<file path="src/rtl/ram_arb_pkg.sv">
// ram_arb_pkg: shared types and defaults for the two-port RAM arbiter.
// Holds the FSM state enum, port count and default hold/gap lengths.
package ram_arb_pkg;

    typedef enum logic [1:0] {
        IDLE,
        RD,
        WR,
        GAP
    } state_t;

    localparam int NPORT       = 2;
    localparam int RD_HOLD_DEF = 20;
    localparam int WR_HOLD_DEF = 20;
    localparam int GAP_CYC_DEF = 4;

    function automatic int max3(input int a, input int b, input int c);
        int m;
        m = (a > b) ? a : b;
        return (m > c) ? m : c;
    endfunction

endpackage

</file>
<file path="src/rtl/ram_arbiter_if.sv">
// ram_arbiter_if: requester and RAM-side bundle of the arbiter.
// slave = arbiter view, master = requesters/RAM view.
interface ram_arbiter_if;

    logic        req0;
    logic        we0;
    logic        byte0;
    logic [21:0] addr0;
    logic [15:0] wdata0;
    logic        ack0;
    logic [15:0] rdata0;

    logic        req1;
    logic        we1;
    logic        byte1;
    logic [21:0] addr1;
    logic [15:0] wdata1;
    logic        ack1;
    logic [15:0] rdata1;

    logic        ram_read;
    logic        ram_write;
    logic        ram_byte;
    logic [21:0] ram_addr;
    logic [15:0] ram_wdata;
    logic [15:0] ram_rdata;
    logic        init;
    logic        busy;

    modport slave (
        input  req0, we0, byte0, addr0, wdata0,
        input  req1, we1, byte1, addr1, wdata1,
        input  ram_rdata, init,
        output ack0, rdata0, ack1, rdata1,
        output ram_read, ram_write, ram_byte,
        output ram_addr, ram_wdata, busy
    );

    modport master (
        output req0, we0, byte0, addr0, wdata0,
        output req1, we1, byte1, addr1, wdata1,
        output ram_rdata, init,
        input  ack0, rdata0, ack1, rdata1,
        input  ram_read, ram_write, ram_byte,
        input  ram_addr, ram_wdata, busy
    );

endinterface

</file>
<file path="src/rtl/ram_arb_pick.sv">
// ram_arb_pick: combinational two-way grant selector.
// The pointer names the preferred port; a lone request always wins.
module ram_arb_pick
    import ram_arb_pkg::*;
(
    input  logic [NPORT-1:0] i_req,
    input  logic             i_ptr,
    output logic             o_idx,
    output logic             o_valid
);

    // Preferred port first, otherwise the other one.
    always_comb begin
        o_valid = |i_req;
        o_idx   = 1'b0;
        if (i_req[i_ptr])
            o_idx = i_ptr;
        else if (i_req[~i_ptr])
            o_idx = ~i_ptr;
    end

endmodule

</file>
<file path="src/rtl/ram_arbiter.sv">
// ram_arbiter: two-port PSRAM arbiter (DCJ11 CPU / Apple II bus).
// Define RAM_ARB_RR_EN for round-robin ties; default is port 0 priority.
module ram_arbiter
    import ram_arb_pkg::*;
#(
    parameter int RD_HOLD = RD_HOLD_DEF,
    parameter int WR_HOLD = WR_HOLD_DEF,
    parameter int GAP_CYC = GAP_CYC_DEF
) (
    input  logic          mclk,
    input  logic          rst,
    ram_arbiter_if.slave  bus
);

    localparam int MAXC  = max3(RD_HOLD, WR_HOLD, GAP_CYC);
    localparam int CNT_W = (MAXC > 1) ? $clog2(MAXC) : 1;

    state_t             r_state;
    state_t             w_next;
    logic [CNT_W-1:0]   r_cnt;
    logic               r_owner;
    logic               r_ack0;
    logic               r_ack1;
    logic [15:0]        r_rdata0;
    logic [15:0]        r_rdata1;
    logic               r_ram_byte;
    logic [21:0]        r_ram_addr;
    logic [15:0]        r_ram_wdata;

    logic [NPORT-1:0]   w_req;
    logic               w_ptr;
    logic               w_idx;
    logic               w_valid;
    logic               w_grant;
    logic               w_we;
    logic               w_rd_last;
    logic               w_wr_last;
    logic               w_gap_last;
    logic               w_ram_read;
    logic               w_ram_write;
    logic               w_busy;

    assign w_req      = {bus.req1, bus.req0};
    assign w_grant    = (r_state == IDLE) && bus.init && w_valid;
    assign w_we       = w_idx ? bus.we1 : bus.we0;
    assign w_rd_last  = (r_state == RD)
                      && (r_cnt == CNT_W'(RD_HOLD - 1));
    assign w_wr_last  = (r_state == WR)
                      && (r_cnt == CNT_W'(WR_HOLD - 1));
    assign w_gap_last = (r_state == GAP)
                      && (r_cnt == CNT_W'(GAP_CYC - 1));

    ram_arb_pick u_pick (
        .i_req   (w_req),
        .i_ptr   (w_ptr),
        .o_idx   (w_idx),
        .o_valid (w_valid)
    );

`ifdef RAM_ARB_RR_EN
    logic r_rr;
    assign w_ptr = r_rr;

    // Prefer the port not served by the latest grant.
    always_ff @(posedge mclk) begin
        if (rst)
            r_rr <= 1'b0;
        else if (w_grant)
            r_rr <= ~w_idx;
    end
`else
    assign w_ptr = 1'b0;
`endif

    // State register.
    always_ff @(posedge mclk) begin
        if (rst)
            r_state <= IDLE;
        else
            r_state <= w_next;
    end

    // Next-state logic.
    always_comb begin
        w_next = r_state;
        unique case (r_state)
            IDLE: if (w_grant) w_next = w_we ? WR : RD;
            RD:   if (w_rd_last) w_next = GAP;
            WR:   if (w_wr_last) w_next = GAP;
            GAP:  if (w_gap_last) w_next = IDLE;
            default: w_next = IDLE;
        endcase
    end

    // Strobes and busy decode straight from the state.
    always_comb begin
        w_ram_read  = 1'b0;
        w_ram_write = 1'b0;
        w_busy      = (r_state != IDLE);
        unique case (r_state)
            RD:      w_ram_read  = 1'b1;
            WR:      w_ram_write = 1'b1;
            default: ;
        endcase
    end

    // Shared hold/gap counter, cleared on every state change.
    always_ff @(posedge mclk) begin
        if (rst)
            r_cnt <= '0;
        else if (w_next != r_state)
            r_cnt <= '0;
        else if (r_state != IDLE)
            r_cnt <= r_cnt + 1'b1;
    end

    // Capture the winner's request on the grant edge.
    always_ff @(posedge mclk) begin
        if (rst) begin
            r_owner     <= 1'b0;
            r_ram_byte  <= 1'b0;
            r_ram_addr  <= '0;
            r_ram_wdata <= '0;
        end else if (w_grant) begin
            r_owner     <= w_idx;
            r_ram_byte  <= w_idx ? bus.byte1  : bus.byte0;
            r_ram_addr  <= w_idx ? bus.addr1  : bus.addr0;
            r_ram_wdata <= w_idx ? bus.wdata1 : bus.wdata0;
        end
    end

    // Completion pulse and read-data capture for the owner only.
    always_ff @(posedge mclk) begin
        if (rst) begin
            r_ack0   <= 1'b0;
            r_ack1   <= 1'b0;
            r_rdata0 <= '0;
            r_rdata1 <= '0;
        end else begin
            r_ack0 <= (w_rd_last || w_wr_last) && !r_owner;
            r_ack1 <= (w_rd_last || w_wr_last) &&  r_owner;
            if (w_rd_last && !r_owner)
                r_rdata0 <= bus.ram_rdata;
            if (w_rd_last && r_owner)
                r_rdata1 <= bus.ram_rdata;
        end
    end

    assign bus.ram_read  = w_ram_read;
    assign bus.ram_write = w_ram_write;
    assign bus.busy      = w_busy;
    assign bus.ram_byte  = r_ram_byte;
    assign bus.ram_addr  = r_ram_addr;
    assign bus.ram_wdata = r_ram_wdata;
    assign bus.ack0      = r_ack0;
    assign bus.ack1      = r_ack1;
    assign bus.rdata0    = r_rdata0;
    assign bus.rdata1    = r_rdata1;

endmodule

</file>
<file path="src/flat_wrapper.sv">
// flat-port wrapper written by rule: the top's interface ports become plain ports
module ram_arbiter_flat import ram_arb_pkg::*;
#(
    parameter int RD_HOLD = RD_HOLD_DEF,
    parameter int WR_HOLD = WR_HOLD_DEF,
    parameter int GAP_CYC = GAP_CYC_DEF
)
  (mclk, rst, bus_req0, bus_we0, bus_byte0, bus_addr0, bus_wdata0, bus_req1, bus_we1, bus_byte1, bus_addr1, bus_wdata1, bus_ram_rdata, bus_init, bus_ack0, bus_rdata0, bus_ack1, bus_rdata1, bus_ram_read, bus_ram_write, bus_ram_byte, bus_ram_addr, bus_ram_wdata, bus_busy);
  ram_arbiter_if bus_i ();
  input  logic mclk;
  input  logic rst;
  input wire logic [$bits(bus_i.req0)-1:0] bus_req0;
  input wire logic [$bits(bus_i.we0)-1:0] bus_we0;
  input wire logic [$bits(bus_i.byte0)-1:0] bus_byte0;
  input wire logic [$bits(bus_i.addr0)-1:0] bus_addr0;
  input wire logic [$bits(bus_i.wdata0)-1:0] bus_wdata0;
  input wire logic [$bits(bus_i.req1)-1:0] bus_req1;
  input wire logic [$bits(bus_i.we1)-1:0] bus_we1;
  input wire logic [$bits(bus_i.byte1)-1:0] bus_byte1;
  input wire logic [$bits(bus_i.addr1)-1:0] bus_addr1;
  input wire logic [$bits(bus_i.wdata1)-1:0] bus_wdata1;
  input wire logic [$bits(bus_i.ram_rdata)-1:0] bus_ram_rdata;
  input wire logic [$bits(bus_i.init)-1:0] bus_init;
  output wire logic [$bits(bus_i.ack0)-1:0] bus_ack0;
  output wire logic [$bits(bus_i.rdata0)-1:0] bus_rdata0;
  output wire logic [$bits(bus_i.ack1)-1:0] bus_ack1;
  output wire logic [$bits(bus_i.rdata1)-1:0] bus_rdata1;
  output wire logic [$bits(bus_i.ram_read)-1:0] bus_ram_read;
  output wire logic [$bits(bus_i.ram_write)-1:0] bus_ram_write;
  output wire logic [$bits(bus_i.ram_byte)-1:0] bus_ram_byte;
  output wire logic [$bits(bus_i.ram_addr)-1:0] bus_ram_addr;
  output wire logic [$bits(bus_i.ram_wdata)-1:0] bus_ram_wdata;
  output wire logic [$bits(bus_i.busy)-1:0] bus_busy;
  assign bus_i.req0 = bus_req0;
  assign bus_i.we0 = bus_we0;
  assign bus_i.byte0 = bus_byte0;
  assign bus_i.addr0 = bus_addr0;
  assign bus_i.wdata0 = bus_wdata0;
  assign bus_i.req1 = bus_req1;
  assign bus_i.we1 = bus_we1;
  assign bus_i.byte1 = bus_byte1;
  assign bus_i.addr1 = bus_addr1;
  assign bus_i.wdata1 = bus_wdata1;
  assign bus_i.ram_rdata = bus_ram_rdata;
  assign bus_i.init = bus_init;
  assign bus_ack0 = bus_i.ack0;
  assign bus_rdata0 = bus_i.rdata0;
  assign bus_ack1 = bus_i.ack1;
  assign bus_rdata1 = bus_i.rdata1;
  assign bus_ram_read = bus_i.ram_read;
  assign bus_ram_write = bus_i.ram_write;
  assign bus_ram_byte = bus_i.ram_byte;
  assign bus_ram_addr = bus_i.ram_addr;
  assign bus_ram_wdata = bus_i.ram_wdata;
  assign bus_busy = bus_i.busy;
  ram_arbiter #(.RD_HOLD(RD_HOLD), .WR_HOLD(WR_HOLD), .GAP_CYC(GAP_CYC)) u_core (.mclk(mclk), .rst(rst), .bus(bus_i));
endmodule
</file>
<file path="config.mk">
export PLATFORM = ihp-sg13g2
export DESIGN_NAME = ram_arbiter_flat
export DESIGN_NICKNAME = d
export VERILOG_FILES = /design/src/rtl/ram_arb_pkg.sv /design/src/rtl/ram_arbiter_if.sv /design/src/rtl/ram_arb_pick.sv /design/src/rtl/ram_arbiter.sv /design/src/flat_wrapper.sv
export SDC_FILE = /design/constraint.sdc
export NUM_CORES = 1
export LEC_CHECK = 0
export BUFFER_PORTS_ARGS = -buffer_cell sg13g2_buf_2
export CAP_MARGIN = 20
export CORE_UTILIZATION = 45
export DETAILED_ROUTE_END_ITERATION = 6
export PLACE_DENSITY_LB_ADDON = 0.2
export SYNTH_ARGS = -nofsm -noshare
export SYNTH_HDL_FRONTEND = slang
export SYNTH_SLANG_ARGS = --single-unit
</file>
<file path="constraint.sdc">
create_clock -name mclk -period 2.6 [get_ports mclk]
set_input_delay 0.13 -clock mclk [delete_from_list [all_inputs] [get_ports mclk]]
set_output_delay 0.13 -clock mclk [all_outputs]
set_load 0.02 [all_outputs]
</file>
==> metrics.md <==
| Metric | Value |
|---|---|
| Final setup violation count | `0` |
| Nets@finish | `824` |
| DR vias | `3600` |
| Sw Pwr | `0.573 mW` |
| Clock share of power | `27.7%` |
| CP Data Arrival Time | `1.62 ns` |
| Largest net degree at the start of global routing | `17` |
| Antenna violations before repair | `0` |
| Sw frac | `19.2%` |
| Hold Path Stages | `4` |
| Unrepaired setup endpoints after global routing | `false` |
| Resize count post-CTS | `0` |
| CTS tree | `built` |
| Vias in the first global route | `3949` |
| Leakage power | `492 nW` |
| H-tree levels | `4` |
| Number of detailed-route iterations in the first pass | `4` |
| Clock root buffer | `buf_4` |
| Initial Util | `45.9%` |
| Tot Pwr | `2.99 mW` |
| Setup bufs post-CTS | `0` |
| Crit Path Max Fanout | `8` |
| Internal power | `2.42 mW` |
| Worst R2R Start | `u_core.r_state[1]` |
| Sink Count | `81` |
| Combinational share of power | `12.4%` |
| Failing checks | `max-fanout violations` |
| Row count | `35` |
| Yosys top cell area share | `48.8%` |
| Register area share after synthesis | `48.8%` |
| Hold EP | `u_core.bus.ram_addr[19]` |
| Max_slew headroom | `86.5%` |
| Hold/Removal Path Class | `in -> reg` |
| Final Core Density | `60.8%` |
| Register-to-Register Setup Slack | `1.17 ns` |
| Antenna-violating nets left | `0` |
| I/O Buffers | `176` |
| Syn_area_per_cell | `19.2 µm²` |
| Reg clk slew, reported paths | `0.04 ns` |
| Reg-to-Reg End | `u_core.bus.ram_addr[20]` |
| CTS Buf Count | `17` |
| Die height | `169 µm` |
| Final setup margin | `1.17 ns` |
| CTS hold repair buffers | `17` |
| RD Place Congestion | `0.524` |
| Status | `finished with violations` |
| Distinct cells, synth | `31` |
| Syn-to-layout area delta | `32.4%` |
| Crit end category | `flop` |
| Cell taking the most area after synthesis | `dfrbpq_1` |
| Max Fclk | `0.700 GHz` |
| Slew @ Worst Pin | `0.338 ns` |
| Core Footprint | `0.0177 mm²` |
| Critical path type | `reg -> reg` |
| WL final | `17200 µm` |
| Critical path required time | `2.79 ns` |
| Post-DP HPWL | `13900 µm` |
| Fin. Hold Viols | `0` |
| Path depth of the worst reg2reg path | `6` |
| Diode count | `0` |
| Sequential share of power | `59.8%` |
| Clock latency on the worst-skew pair | `0.33 ns` |
| Power per cell area | `278 mW/mm²` |
| Gate Count Post-Synth | `423` |
| Residual DRC | `0` |
| Share of cells above drive strength 1 | `43.3%` |
| Max cap viols | `0` |
| First-pass GRT wire length | `26400 µm` |
| GR Util All Layers | `8.07%` |
| Clk buf depth | `2` |
| Die Area | `0.0287 mm²` |
| Drt wl/cell | `23.3 µm` |
| HP Start | `bus_addr1[19]` |
| Mapped cell area | `0.00814 mm²` |
| Skew final | `0.00434 ns` |
| Minimum clock period | `1.43 ns` |
| Die width | `169 µm` |
| DR vias/cell | `4.89` |
| Pins Over Slew Limit | `0` |
| Largest cells by area after synthesis | `dfrbpq_1 49%, mux2_1 9.1%, nor3_2 7.8%` |
| Setup WS pre-CTS | `1.07 ns` |
| Seq cells post-synth | `81` |
| Iter 0 DRT Violations | `130` |
| GR Overflow Total | `0` |
| Io pins | `177` |
| Maximum vdd drop | `4160 µV` |
| Tap Cells | `0` |
| Post-route setup TNS | `0 ns` |
| Ys Warns | `1` |
| Max-fanout violation count | `1` |
| Worst setup SP type | `flop` |
| Tcrit/Tclk final | `54.9%` |
==> cell usage in the layout (no fill, tap or decap) <==
master and count:
nor3_1 3, nand2_2 21, nor3_2 39, buf_1 39, nor2b_2 1, o21ai_1 2, and2_1 5, tiehi 81
inv_1 18, or2_1 3, a21oi_2 21, a21oi_1 16, dlygate4sd3_1 17, buf_4 1, dfrbpq_1 81, mux2_1 41
and4_1 3, a221oi_1 1, nand2_1 48, nor2b_1 3, nor2_2 41, buf_2 177, a21o_1 1, xor2_1 4
nand2b_1 1, nand3_1 5, buf_8 16, nor2_1 43, and4_2 2, nand4_1 2
==> power by group through the flow <==
stage          clock network, mW  registers, mW  logic [mW]
2_1_floorplan                  0           1.84       0.213
3_3_place_gp                   0           1.81       0.351
3_5_place_dp                   0           1.81       0.357
4_1_cts                    0.854           1.79       0.374
5_1_grt                    0.908           1.79       0.406
6_report                   0.830           1.79       0.372
==> critical path, stage by stage, from the launching register on <==
cell      delay, ns
dfrbpq_1       0.24
or2_1          0.16
nor2_2         0.19
buf_1          0.26
buf_1          0.28
nor2_2         0.08
nor3_2         0.10
==> routing by layer <==
| metal | wire length (µm) | share of wire [%] | track usage [%] |
|---|---|---|---|
| Metal2 | 9700 | 57 | 20.8 |
| Metal5 | 7 | 0.041 | 0 |
| Metal3 | 7360 | 43 | 12.4 |
| Metal4 | 97 | 0.57 | 0 |
==> synth_stat cells, drive strengths merged <==
cell type    number
or2               3
xor2              4
nor2b             4
and4              5
mux2             41
dlygate4sd2       3
nand4             2
nor2             84
nand3             5
tiehi             1
o21ai             2
inv               3
nand2b            1
and2              5
nor3             42
dfrbpq           81
buf              29
a221oi            1
nand2            69
a21o              1
a21oi            37
==> sequential cells by signal, indices dropped and copies added, names as in the netlist <==
register and cells:
u_core.bus.ack0 1, u_core.bus.rdata1 16, u_core.r_state 2, u_core.r_cnt 5, u_core.bus.ram_wdata 16, u_core.bus.ram_byte 1, u_core.bus.ack1 1, u_core.bus.ram_addr 22
u_core.bus.rdata0 16, u_core.r_owner 1
==> kinds of logic after synthesis <==
kind of cell | Yosys count | share of synthesized area (%)
simple gates | 220 | 27.8
flops | 81 | 48.8
compound gates | 41 | 6.09
mux | 41 | 9.14
buf+inv | 35 | 7.36
xor+xnor | 4 | 0.714
other cells | 1 | 0.0892
==> stage by stage <==
stage / hold slack [ns] / instances / instance area [µm²]
3_3_place_gp: 0.283 / 687 / 10000
2_1_floorplan: 0.235 / 503 / 8720
5_1_grt: 0.0688 / 736 / 10800
6_report: 0.0960 / 736 / 10800
3_5_place_dp: 0.289 / 687 / 10000
4_1_cts: 0.0769 / 736 / 10800
==> worst max path at each step <==
stage                      start                  endpoint  slack [ns]  depth (start not counted)
3_3_place_gp            bus_req1  u_core.bus.ram_wdata[12]        1.13                          7
3_5_place_dp            bus_req1  u_core.bus.ram_wdata[13]        1.07                          7
6_report       u_core.r_state[1]   u_core.bus.ram_addr[20]        1.17                          6
4_1_cts        u_core.r_state[1]   u_core.bus.ram_addr[20]        1.15                          6
5_1_grt        u_core.r_state[1]   u_core.bus.ram_addr[20]        1.03                          6
2_1_floorplan  u_core.r_state[0]     u_core.bus.rdata0[10]        1.59                          6
==> layout make-up <==
cell class,count,area (µm²)
Fill cell,969,6940
Sequential cell,81,3970
Clock inverter,15,81.6
Multi-Input combinational cell,306,3560
Timing Repair Buffer,233,2170
Clock buffer,17,392
Inverter,3,16.3
Tie cell,81,588
Note: power is estimated with default switching activity, not from simulation.
